## src/rtl/mp_add_sequencer.sv

```systemverilog
// rtl/mp_add_sequencer.sv - multi-precision adder, one WORD_W lookahead slice per cycle (optional MPA_SUB_EN subtract)
module mp_add_sequencer #(
    parameter int WORD_W    = 4,
    parameter int NUM_WORDS = 4
) (
    input  logic                        clk,
    input  logic                        rst_n,
    input  logic                        in_valid,
    output logic                        in_ready,
    input  logic [WORD_W*NUM_WORDS-1:0] op_a,
    input  logic [WORD_W*NUM_WORDS-1:0] op_b,
    input  logic                        carry_in,
`ifdef MPA_SUB_EN
    input  logic                        op_sub,
`endif
    output logic                        out_valid,
    input  logic                        out_ready,
    output logic [WORD_W*NUM_WORDS-1:0] result,
    output logic                        carry_out,
    output logic                        busy
);

    localparam int N     = WORD_W * NUM_WORDS;
    localparam int IDX_W = (NUM_WORDS > 1) ? $clog2(NUM_WORDS) : 1;

    typedef enum logic [1:0] {
        S_IDLE,
        S_RUN,
        S_DONE
    } state_t;

    state_t state, state_next;

    logic [N-1:0]      a_reg;
    logic [N-1:0]      b_reg;
    logic              creg;
    logic [IDX_W-1:0]  idx;
    logic [31:0]       base;
    logic              last_slice;

    logic [WORD_W-1:0] a_slice;
    logic [WORD_W-1:0] b_slice;
    logic [WORD_W-1:0] g;
    logic [WORD_W-1:0] p;
    logic [WORD_W:0]   carry;
    logic [WORD_W-1:0] slice_sum;
    logic              slice_cout;
    logic              term;
    logic              pp;

    assign base       = 32'(idx) * WORD_W;
    assign last_slice = (idx == IDX_W'(NUM_WORDS - 1));
    assign a_slice    = WORD_W'(a_reg >> base);
    assign b_slice    = WORD_W'(b_reg >> base);

    // Each carry is a flat sum of generate terms gated by the propagate run
    // below it, so no carry waits on the one beneath it.
    always_comb begin
        g        = a_slice & b_slice;
        p        = a_slice ^ b_slice;
        carry    = '0;
        carry[0] = creg;
        term     = 1'b0;
        pp       = 1'b0;
        for (int i = 0; i < WORD_W; i++) begin
            term = g[i];
            pp   = p[i];
            for (int j = i - 1; j >= 0; j--) begin
                term = term | (pp & g[j]);
                pp   = pp & p[j];
            end
            carry[i+1] = term | (pp & creg);
        end
        slice_sum  = p ^ carry[WORD_W-1:0];
        slice_cout = carry[WORD_W];
    end

    always_ff @(posedge clk or negedge rst_n) begin
        if (!rst_n) begin
            state <= S_IDLE;
        end else begin
            state <= state_next;
        end
    end

    always_comb begin
        state_next = state;
        in_ready   = 1'b0;
        out_valid  = 1'b0;
        busy       = 1'b0;
        case (state)
            S_IDLE: begin
                in_ready = 1'b1;
                if (in_valid) begin
                    state_next = S_RUN;
                end
            end
            S_RUN: begin
                busy = 1'b1;
                if (last_slice) begin
                    state_next = S_DONE;
                end
            end
            S_DONE: begin
                busy      = 1'b1;
                out_valid = 1'b1;
                if (out_ready) begin
                    state_next = S_IDLE;
                end
            end
            default: begin
                state_next = S_IDLE;
            end
        endcase
    end

    always_ff @(posedge clk or negedge rst_n) begin
        if (!rst_n) begin
            a_reg     <= '0;
            b_reg     <= '0;
            creg      <= 1'b0;
            idx       <= '0;
            result    <= '0;
            carry_out <= 1'b0;
        end else begin
            case (state)
                S_IDLE: begin
                    if (in_valid) begin
                        a_reg <= op_a;
                        idx   <= '0;
`ifdef MPA_SUB_EN
                        // Subtract as A + ~B + 1: invert once here, seed the carry.
                        b_reg <= op_sub ? ~op_b : op_b;
                        creg  <= op_sub ? 1'b1 : carry_in;
`else
                        b_reg <= op_b;
                        creg  <= carry_in;
`endif
                    end
                end
                S_RUN: begin
                    result <= (result & ~(N'({WORD_W{1'b1}}) << base))
                            | (N'(slice_sum) << base);
                    creg   <= slice_cout;
                    if (last_slice) begin
                        carry_out <= slice_cout;
                    end else begin
                        idx <= idx + 1'b1;
                    end
                end
                default: begin
                end
            endcase
        end
    end

endmodule

```

## config.mk

```make
export PLATFORM = ihp-sg13g2
export DESIGN_NAME = mp_add_sequencer
export DESIGN_NICKNAME = d
export VERILOG_FILES = /design/src/rtl/mp_add_sequencer.sv
export SDC_FILE = /design/constraint.sdc
export NUM_CORES = 1
export LEC_CHECK = 0
export ABC_AREA = 1
export BUFFER_PORTS_ARGS = -buffer_cell sg13g2_buf_4
export CAP_MARGIN = 40
export CELL_PAD_IN_SITES_DETAIL_PLACEMENT = 0
export CELL_PAD_IN_SITES_GLOBAL_PLACEMENT = 1
export CORE_MARGIN = 20
export CORE_UTILIZATION = 48
export CTS_BUF_LIST = sg13g2_buf_2 sg13g2_buf_4 sg13g2_buf_8
export DETAILED_ROUTE_END_ITERATION = 10
export PLACE_DENSITY = 0.87
export REMOVE_ABC_BUFFERS = 1
export SLEW_MARGIN = 0
export SYNTH_ARGS = -nofsm -noshare
export SYNTH_HDL_FRONTEND = slang
export SYNTH_SLANG_ARGS = --single-unit
```

## constraint.sdc

```tcl
create_clock -name clk -period 2 [get_ports clk]
set_input_delay 0.4 -clock clk [delete_from_list [all_inputs] [get_ports clk]]
set_output_delay 0.4 -clock clk [all_outputs]
set_load 0.05 [all_outputs]
```

Word-level counts from Yosys, hierarchy flattened
Cells that the tools add are included.

cells by class
  equality and inequality tests = 7
  shifts and indexed selects = 4
  $add $sub $neg = 1
  bitwise operators = 32
  reductions and logical operators = 8
  mux-type cells = 12

operator list
  operator              count
  $shr 16x4->4          2
  $and 1x1->1           16
  $and 16x16->16        1
  $not 16->16           1
  $or 16x16->16         1
  $shl 4x4->16          1
  $shl 4x4->16 const A  1
  $mux 2                5
  $or 1x1->1            10
  $ne 2x2->1 const B    4
  $xor 4x4->4           2
  $pmux 2 s3            1
  $reduce_and 2->1      3
  $reduce_and 3->1      2
  $and 4x4->4           1
  $eq 2x2->1 const B    2
  $mux 1                4
  $pmux 2 s2            1
  $add 2x1->2 const B   1
  $eq 2x1->1 const B    1
  $logic_not 2->1       1
  $pmux 1 s2            1
  $reduce_bool 2->1     1
  $reduce_or 2->1       1

storage, ports and cells
  word-level logic and storage cells = 71
  output and inout bits = 20
  bits of input ports = 37
  register bits after elaboration = 54

Depth between registers and ports, before layout
Gate-level depths: netlist of run 1.

  depth after elaboration = 9
  mapped depth = 16
  depth with buffers taken out = 15

Least setup slack after synthesis of run 1
Ideal clock, no wire load.

  kind = reg-to-output
  from = register state[1]
  to = output busy
  required time = 1.600 ns
  buffers on the path = 0
  arrival time = 0.872 ns
  setup slack = 0.728 ns
  stages on the path, launching flop included = 5
  cell sequence = dfrbpq_1 > inv_1 > nor2_1 > inv_1 > nand2_1

between the ends
  word-level cells in the longest chain between the ends = 3
  elaborated cells on any way between the ends = 4
  those cells by class = 2 x eq/ne; 1 x mux; 1 x reduce/logical

ends and longest elaborated chain
  element                                   RTL line  text
  from (decl)                               32        state_t state, state_next;
  from (signal assigned)                    82        state <= state_next;
  $eq 2x1->1 or $eq 2x2->1 (tied branches)  91        case (state)
  $reduce_or 2->1 (no source line) (*)      n/a
  $mux 1 (*)                                91
  to (decl)                                 20        output logic busy

Mark *: on every way between the ends. The rest lies on a longest branch, timed or not.

Final worst setup path of run 1
  from = register idx[1]
  to = register result[15]

between the ends
  word-level cells in the longest chain between the ends = 9
  elaborated cells on any way between the ends = 18
  those cells by class = 4 x shift; 14 x bitwise

ends and longest elaborated chain
  element                                     RTL line  text
  from (decl)                                 37        logic [IDX_W-1:0] idx;
  from (signal assigned)                      148       idx <= idx + 1'b1;
  $shr 16x4->4, on equally long branches      53, 54
  $xor 4x4->4 or $and 4x4->4 (tied branches)  60, 59
  $and 1x1->1, on equally long branches       69, 70
  $or 1x1->1 (tied with other cells)          69        term = term | (pp & g[j]);
  $or 1x1->1 or $and 1x1->1 (tied branches)   69, 72
  $or 1x1->1                                  72        carry[i+1] = term | (pp & creg);
  $xor 4x4->4                                 74        slice_sum = p ^ carry[WORD_W-1:0];
  $shl 4x4->16                                143       | (N'(slice_sum) << base);
  $or 16x16->16 (*)                           143
  to (signal assigned)                        142       result <= (result & ~(N'({WORD_W{1'b1}}) << base))
  to (decl)                                   18        output logic [WORD_W*NUM_WORDS-1:0] result,

Marked as above.
A chain may end at the register's enable or synchronous reset.

==> results.json, run 1 <==
{
  "status": "finished clean",
  "drive_above_1_share_pct": 27.2,
  "cts-buffers-inserted": 9,
  "slowest_delay_ns": 0.25,
  "hold_viol": 0,
  "post_drt_wl_per_cell_um": 24.2,
  "place_congestion": 0.517,
  "ys_ff_latch": 54,
  "crit_slowest_cell": "dfrbpq_1",
  "final_max_slew_viol_count": 0,
  "min_from": "b_reg[6]",
  "fmax_mhz": 612,
  "cts_tree": "built",
  "coreArea_mm2": 0.00916,
  "grt_pass1_vias": 2015,
  "cts_hold_buffers": 0,
  "synth_compound_area_share_pct": 8.36,
  "clock_sinks": 54,
  "arrival_ns": 1.76,
  "wl_metal4_um": 138,
  "antenna_found_initial": 0,
  "area_growth_pct": 22.5,
  "synth_comb_area_leader": "simple AND/OR/NAND/NOR gates",
  "synthXorXnorAreaFrac_pct": 1.59,
  "num_io_pins": 57,
  "yosys.area_share.simple_pct": 17.2,
  "end_kind": "flop",
  "tap-cell-count": 0,
  "nets": 364,
  "netlist_top_cells_area": "dfrbpq_1 58%, mux2_1 10%, nand2_1 5.1%, nor2_1 5.1%, a21oi_1 4.2%",
  "die-area_mm2": 0.0189,
  "setup.worst_path.class": "reg -> reg",
  "track_usage_pct": 6.06,
  "synth.top_cell.area_share_pct": 58.1,
  "worstMarginPinSlew_ns": 0.289,
  "synthMuxAreaShare_pct": 10.4,
  "relSlewSlack_pct": 88.5,
  "port_buffers": 56,
  "critPathMostFrequentCell": "nand2_1",
  "synth_flop_cell": "dfrbpq_1",
  "critPathTopFamily": "simple AND/OR/NAND/NOR gates",
  "dr.pass1.iters": 4,
  "grt_max_degree": 9,
  "cts_setup_buffers": 0,
  "syn_area_mm2": 0.00456,
  "drt_iter0_markers": 109,
  "hp-class": "reg -> reg",
  "route.metal3.wl_mm": 3.90,
  "path_clk_slew_ns": 0.05,
  "overflow": 0,
  "vias_per_cell": 5.78,
  "cp-start-kind": "flop",
  "finalSetupViolations": 0,
  "die_w_um": 137,
  "final_antenna_net_count": 0,
  "n_fill_cell": 463,
  "skew_ns": 0.00293,
  "start_util_pct": 49.7,
  "num_antenna_cells": 0,
  "crit_required_ns": 2.12,
  "clk_path_buf_depth": 2,
  "hpwl_mm": 6.47,
  "crit_chain": "buf_1 > nor2_2 > buf_1 > nand2_1 > nand2_1 > nor2_1 > nand2_1 > a21oi_2 > o21ai_1 > nand2_2 > nand3_1 > nand3_1 > nand2_1",
  "vias": 1890,
  "synth_largest_area_cell": "dfrbpq_1",
  "synth_warnings": 1,
  "ys_types": 21,
  "period_share_pct": 81.7,
  "critPathMaxFanout": 7,
  "grt_first_pass_wirelength_mm": 12.7,
  "ys_seq_area_share_pct": 58.1,
  "insertion_delay_ns": 0.23,
  "cts-htree-levels": 3,
  "drc": 0,
  "cts-resized-gates": 0,
  "min_period_ns": 1.63,
  "synth_area_per_cell_um2": 18.6,
  "yosys-top-cells-count": "54 x dfrbpq_1, 32 x nand2_1, 32 x nor2_1, 26 x mux2_1, 21 x a21oi_1",
  "die_y_um": 137,
  "rsz0062_at_grt": "false",
  "rows": 25,
  "totalWireLength_mm": 7.90,
  "yosysMostFrequentCell": "dfrbpq_1",
  "startpoint": "idx[1]",
  "cp_num_buf_inv": 2,
  "cts-root-buf": "buf_4",
  "drv_fanout": 0,
  "max_cap_violations": 0,
  "synthesis.instances": 245,
  "timing.rr.start": "idx[1]",
  "wl_metal2_mm": 3.86,
  "tns_ns": 0
}
per-layer routing:
metal	share of wire (%)	up-vias	global-route usage [%]
Metal5	0	-	0
Metal4	1.7	0	0
Metal3	49	16	10.4
Metal2	49	851	14.2
Metal1	-	1023	-
worst reg2reg max path, stage delays in order (launching register included):
cell and delay [ns]:
dfrbpq_1 0.25, buf_1 0.16, nor2_2 0.07, buf_1 0.16, nand2_1 0.06, nand2_1 0.06, nor2_1 0.11, nand2_1 0.10
a21oi_2 0.10, o21ai_1 0.11, nand2_2 0.06, nand3_1 0.16, nand3_1 0.09, nand2_1 0.05
cells by family (layout without fill, tap and decap cells):
family / Yosys count / count (layout)
AND/OR/NAND/NOR: 96 / 96
flip-flops: 54 / 54
AO/OA/AOI/OAI: 40 / 40
multiplexers: 26 / 26
buffers and inverters: 24 / 106
XOR/XNOR: 5 / 5
cells in the final DEF (no fill, tap or decap), drive strengths merged:
| master | n |
|---|---|
| o21ai | 13 |
| inv | 20 |
| dfrbpq | 54 |
| xnor2 | 4 |
| nand3 | 13 |
| nor2 | 36 |
| buf | 86 |
| a22oi | 4 |
| nor2b | 1 |
| a21oi | 22 |
| mux2 | 26 |
| xor2 | 1 |
| a221oi | 1 |
| nand2b | 2 |
| nand2 | 44 |
worst paths after layout:
kind / endpoint / slack, ns / cells past startpoint
setup / recovery: result[15] / 0.37 / 13
hold / removal: b_reg[6] / 0.31 / 2
setup reg to reg: result[15] / 0.37 / 13
hold reg to reg: b_reg[6] / 0.31 / 2
max in group asynchronous: b_reg[7] / 1.13 / 3
min in group asynchronous: b_reg[10] / 0.37 / 1
metrics by stage:
stage	hold slack, ns	setup WS [ns]	cells	utilization, %	area, µm²
global route	0.320	0.173	327	60.9	5580
detailed placement	0.292	0.381	316	59.4	5440
floorplan	0.266	0.118	239	-	4460
finish	0.306	0.365	327	60.9	5580
CTS	0.307	0.372	327	60.9	5580
global placement	0.288	0.414	316	59.4	5440
cell type report:
cell class                 instances  area (µm²)  area share, %
sequential                        54        2650           47.4
inverter                          18         103           1.85
clock inverter                     2        10.9          0.195
timing repair buffer              77         983           17.6
multi-input combinational        167        1710           30.6
clock buffer                       9         131           2.34
Power of run 1 is not shown: default switching activity piles up to over one toggle a cycle in this logic, so the estimate is an artifact.
==> run 2, diff against run 1 <==
--- a/config.mk
+++ b/config.mk
@@ -5,16 +5,16 @@
 export SDC_FILE = /design/constraint.sdc
 export NUM_CORES = 1
 export LEC_CHECK = 0
-export ABC_AREA = 1
+export ABC_AREA = 0
 export BUFFER_PORTS_ARGS = -buffer_cell sg13g2_buf_4
 export CAP_MARGIN = 40
 export CELL_PAD_IN_SITES_DETAIL_PLACEMENT = 0
 export CELL_PAD_IN_SITES_GLOBAL_PLACEMENT = 1
 export CORE_MARGIN = 20
-export CORE_UTILIZATION = 48
+export CORE_UTILIZATION = 42
 export CTS_BUF_LIST = sg13g2_buf_2 sg13g2_buf_4 sg13g2_buf_8
 export DETAILED_ROUTE_END_ITERATION = 10
-export PLACE_DENSITY = 0.87
+export PLACE_DENSITY = 0.77
 export REMOVE_ABC_BUFFERS = 1
 export SLEW_MARGIN = 0
 export SYNTH_ARGS = -nofsm -noshare
==> constraint.sdc (replaced) <==
create_clock -name clk -period 1.4 [get_ports clk]
set_input_delay 0.28 -clock clk [delete_from_list [all_inputs] [get_ports clk]]
set_output_delay 0.28 -clock clk [all_outputs]
set_load 0.05 [all_outputs]
==> run 2 against run 1 <==
  * Register-to-register slack got worse by 0.29 ns
  * Clock skew increased by 0.0013 ns
  * Worst setup slack got worse by 0.29 ns
  * Clock-buffer cell count unchanged
  * Global-route usage shrank 0.53 points
  * Highest routed layer unchanged
==> results.json, run 2 <==
{
  "hp-class": "in -> reg",
  "arrival_ns": 1.44,
  "end_kind": "flop",
  "cts-htree-levels": 3,
  "metal4_usage_pct": 0,
  "cts_tree": "built",
  "drt_iter0_markers": 99,
  "status": "finished clean",
  "period_share_pct": 94.9,
  "layout_common_cells": "66 x buf_4, 53 x dfrbpq_1, 40 x mux2_1",
  "cts-root-buf": "buf_4",
  "num_io_pins": 57,
  "start_util_pct": 44.1,
  "min_period_ns": 1.33,
  "insertion_delay_ns": 0.23,
  "drv_fanout": 0,
  "die-area_mm2": 0.0216,
  "relSlewSlack_pct": 91.1,
  "hpwl_mm": 6.71,
  "antenna_found_initial": 0,
  "drc": 0,
  "place_congestion": 0.495,
  "setup.worst_path.class": "reg -> reg",
  "grt_first_pass_wirelength_mm": 13.3,
  "wl_metal4_um": 143,
  "synth.top_cell.area_share_pct": 55.1,
  "tap-cell-count": 0,
  "use_metal3_pct": 9.14,
  "critPathTopFamily": "simple AND/OR/NAND/NOR gates",
  "crit_chain": "mux4_1 > o21ai_1 > buf_2 > and3_2 > buf_1 > or4_1 > nand3_1",
  "n_fill_cell": 610,
  "ys_types": 28,
  "grt_max_degree": 9,
  "nets": 332,
  "skew_ns": 0.00428,
  "cp-start-kind": "flop",
  "crit_required_ns": 1.51,
  "final_max_slew_viol_count": 0,
  "slowest_delay_ns": 0.29,
  "final_common_cell": "buf_4",
  "clock_sinks": 54,
  "seq_area_mm2": 0.00265,
  "worstMarginPinSlew_ns": 0.224,
  "multiInputGateArea_mm2": 0.00195,
  "synth_area_per_cell_um2": 22.8,
  "crit_slowest_cell": "mux4_1",
  "totalWireLength_mm": 8.33,
  "synthesis.instances": 210,
  "route.metal3.wl_mm": 3.89,
  "cp_num_buf_inv": 2,
  "track_usage_pct": 5.53,
  "critPathMaxFanout": 7,
  "cts-buffers-inserted": 9,
  "hold_viol": 0,
  "die_w_um": 147,
  "min_from": "out_ready",
  "vias_per_cell": 6.09,
  "post_drt_wl_per_cell_um": 28.2,
  "metal2_usage_pct": 13.5,
  "vias": 1796,
  "num_antenna_cells": 0,
  "yosysMostFrequentCell": "dfrbpq_1",
  "clk_path_buf_depth": 2,
  "syn_area_mm2": 0.00480,
  "drive_above_1_share_pct": 26.1,
  "placedCellCount": 283,
  "yosys-top-cells-count": "54 x dfrbpq_1, 40 x mux2_1, 13 x nand2_1, 10 x o21ai_1",
  "ys_seq_area_share_pct": 55.1,
  "coreArea_mm2": 0.0109,
  "timing.rr.start": "idx[0]",
  "die_y_um": 147,
  "top_usage_layer": "Metal2",
  "area_growth_pct": 21.6,
  "wl_metal2_mm": 4.29,
  "final_antenna_net_count": 0,
  "synth_flop_cell": "dfrbpq_1",
  "overflow": 0,
  "startpoint": "idx[0]",
  "rows": 27,
  "max_cap_violations": 0,
  "fmax_mhz": 753,
  "synth_warnings": 1,
  "dr.pass1.iters": 4,
  "netlist_top_cells_area": "dfrbpq_1 55%, mux2_1 15%, mux4_1 6.4%, or4_1 2.4%, nand2_1 2.0%",
  "path_clk_slew_ns": 0.05,
  "grt_pass1_vias": 1948,
  "rsz0062_at_grt": "false",
  "ys_ff_latch": 54,
  "finalNonFillerCells": 295,
  "synth_largest_area_cell": "dfrbpq_1",
  "finalSetupViolations": 0,
  "port_buffers": 56
}
## run 2: changes by cell type in the layout (fill, tap and decap cells not counted), sizes merged, moves of 5 or more
cell	delta
mux2	+14
and2	+5
nor3	+6
nor2	-28
mux4	+8
inv	-14
buf	+10
nand3	-6
nand2	-31
or4	+8
a21oi	-14
## run 2: cell families (layout without fill, tap and decap cells)
logic type | after synthesis | after routing | share of synthesized area, %
buffers and inverters | 17 | 102 | 4.35
AOI/OAI and AO/OA | 20 | 20 | 3.86
DFF | 54 | 54 | 55.1
xor gates and xnor gates | 8 | 8 | 2.42
and+or+nand+nor | 63 | 63 | 12.7
muxes | 48 | 48 | 21.5
## run 2: repair_timing
action / CTS / global route
setup endpoints to repair: 3 / 14
gates cloned: 0 / 0
resized for setup: 1 / 4
setup buffers: 0 / 1
hold buffers: 0 / 0
pin swaps: 1 / 2
## run 2: layout make-up
type                    count  area share, %
clock buffers               9           2.24
repair buffers             87           18.4
flip-flops and latches     54           45.4
multi-input cells         139           33.4
inverters                   4          0.373
clock inverters             2          0.187
## run 2: path summary, 6_finish.rpt
kind | to | slack [ns] | cells after the start
max in group asynchronous | a_reg[6] | 0.73 | 3
worst max-delay path | result[6] | 0.07 | 7
worst min register to register | carry_out | 0.30 | 2
worst max register to register | result[6] | 0.07 | 7
worst min-delay path | state[1] | 0.20 | 2
min in group asynchronous | a_reg[0] | 0.26 | 1
## run 2: per-stage QoR
step | setup WS (ns) | area, µm² | utilization (%) | hold slack, ns | TNS (ns)
global placement | 0.0483 | 5660 | 52.1 | 0.287 | 0
floorplan | -0.477 | 4610 | - | 0.299 | -14.92
CTS | 0.00674 | 5810 | 53.4 | 0.193 | 0
finish | 0.0719 | 5830 | 53.6 | 0.202 | 0
global route | 0.00116 | 5830 | 53.6 | 0.192 | 0
detailed placement | 0.0169 | 5660 | 52.1 | 0.292 | 0
## run 2: per-layer routing
metal	share of wire, %	vias up
Metal1	-	987
Metal3	47	17
Metal4	1.7	0
Metal5	0	-
Metal2	52	792
Power of run 2 is left out for the same reason.
==> run 3, diff against run 2 <==
--- a/config.mk
+++ b/config.mk
@@ -14,7 +14,7 @@
 export CORE_UTILIZATION = 42
 export CTS_BUF_LIST = sg13g2_buf_2 sg13g2_buf_4 sg13g2_buf_8
 export DETAILED_ROUTE_END_ITERATION = 10
-export PLACE_DENSITY = 0.77
+export PLACE_DENSITY_LB_ADDON = 0.05
 export REMOVE_ABC_BUFFERS = 1
 export SLEW_MARGIN = 0
 export SYNTH_ARGS = -nofsm -noshare
==> run 3 against run 2 <==
  * Global-route usage fell by 0.070 points
  * Hold slack got worse by 0.0067 ns
  * Register-to-register slack improved by 0.02 ns
  * Highest routed layer unchanged
  * Fmax rose by 1.7%
  * Final cell count rose by 1.0%
  * Flip-flop and latch count did not move
  * Sequential share of layout area fell by 0.29 points
  * Design area rose by 0.65%
==> results.json, run 3 (same netlist as run 2, synthesis figures left out) <==
{
  "cts-root-buf": "buf_4",
  "worstMarginPinSlew_ns": 0.311,
  "port_buffers": 56,
  "final_common_cell": "buf_4",
  "setup.worst_path.class": "reg -> reg",
  "place_congestion": 0.541,
  "hpwl_mm": 6.69,
  "die_w_um": 147,
  "crit_chain": "buf_4 > mux4_1 > nand2_1 > and3_2 > buf_2 > or4_1 > nand3_1",
  "cts-htree-levels": 3,
  "dr.pass1.iters": 2,
  "relSlewSlack_pct": 87.6,
  "period_share_pct": 93.3,
  "track_usage_pct": 5.47,
  "clock_sinks": 54,
  "critPathMaxFanout": 7,
  "cts_tree": "built",
  "hold_viol": 0,
  "rows": 27,
  "setup_ws_ns": 0.0937,
  "fmax_mhz": 766,
  "whs_ns": 0.195,
  "rsz0062_at_grt": "false",
  "post_drt_wl_per_cell_um": 28.1,
  "cp-start-kind": "flop",
  "finalNonFillerCells": 298,
  "die_y_um": 147,
  "num_io_pins": 57,
  "drc": 0,
  "arrival_ns": 1.43,
  "crit_required_ns": 1.53,
  "num_antenna_cells": 0,
  "status": "finished clean",
  "vias_per_cell": 6.07,
  "final_antenna_net_count": 0,
  "preCtsSetupSlack_ns": 0.0114,
  "grt_pass1_vias": 2043,
  "nets": 335,
  "tap-cell-count": 0,
  "clk_path_buf_depth": 2,
  "layout_common_cells": "69 x buf_4, 53 x dfrbpq_1, 40 x mux2_1",
  "antenna_found_initial": 0,
  "hp-class": "in -> reg",
  "placedCellCount": 285,
  "overflow": 0,
  "grt_max_degree": 9,
  "drv_fanout": 0,
  "crit_slowest_cell": "mux4_1",
  "drt_iter0_markers": 41,
  "skew_ns": 0.0110,
  "drive_above_1_share_pct": 26.5,
  "finalInstanceArea_mm2": 0.00587,
  "cts-buffers-inserted": 9,
  "grt_first_pass_wirelength_mm": 13.1,
  "die-area_mm2": 0.0216,
  "n_fill_cell": 597,
  "start_util_pct": 44.1,
  "coreArea_mm2": 0.0109,
  "totalWireLength_mm": 8.36,
  "final_max_slew_viol_count": 0,
  "insertion_delay_ns": 0.24,
  "end_kind": "flop",
  "path_clk_slew_ns": 0.06,
  "max_cap_violations": 0,
  "area_growth_pct": 22.4,
  "slowest_delay_ns": 0.29,
  "finalSetupViolations": 0,
  "dpl_cell_area_mm2": 0.00571,
  "min_period_ns": 1.31,
  "vias": 1810
}
[run 3: cell count changes in the layout (fill, tap and decap cells not counted), sizes merged]
cell | previous run | this run
buf | 96 | 99
[run 3: worst max-delay path: cells and delay by family, from the launching register on]
kind,cells,cell delay [ns]
buffers and inverters,2,0.26
DFF,1,0.22
muxes,1,0.29
and+or+nand+nor,4,0.43
[run 3: stage by stage]
step	setup TNS, ns	util [%]
after floorplan	-14.92	-
after global placement	0	52.5
after detailed placement	0	52.5
after CTS	0	53.8
after global routing	0	54.0
final	0	54.0
[run 3: routing by layer]
layer,track usage (%),routed length (µm)
Metal3,9.45,4050
Metal2,12.8,4270
Metal4,0,47
Metal5,0,0
[run 3: area by class of cell]
| class | count | area, µm² | share of cell area, % |
|---|---|---|---|
| clock inverters | 2 | 10.9 | 0.185 |
| multi-input cells | 139 | 1940 | 33.1 |
| repair buffers | 90 | 1120 | 19.0 |
| flip-flops and latches | 54 | 2650 | 45.1 |
| inverters | 4 | 21.8 | 0.371 |
| clock buffers | 9 | 131 | 2.23 |
[run 3: repair_timing]
action                                  4_1_cts  5_1_grt
resized for setup                             0        2
hold endpoints to repair                      0        0
setup buffers                                 0        2
hold buffers                                  0        0
endpoints found under the setup margin        0       10
[run 3: final timing paths]
path | from | end | slack (ns) | cells past startpoint
min in group asynchronous | rst_n | b_reg[0] | 0.23 | 1
worst min register to register | carry_out | carry_out | 0.30 | 2
worst max-delay path | idx[0] | result[11] | 0.09 | 7
worst min-delay path | out_ready | state[1] | 0.19 | 2
worst max register to register | idx[0] | result[11] | 0.09 | 7
max in group asynchronous | rst_n | b_reg[14] | 0.75 | 3
Power of run 3 is left out for the same reason.
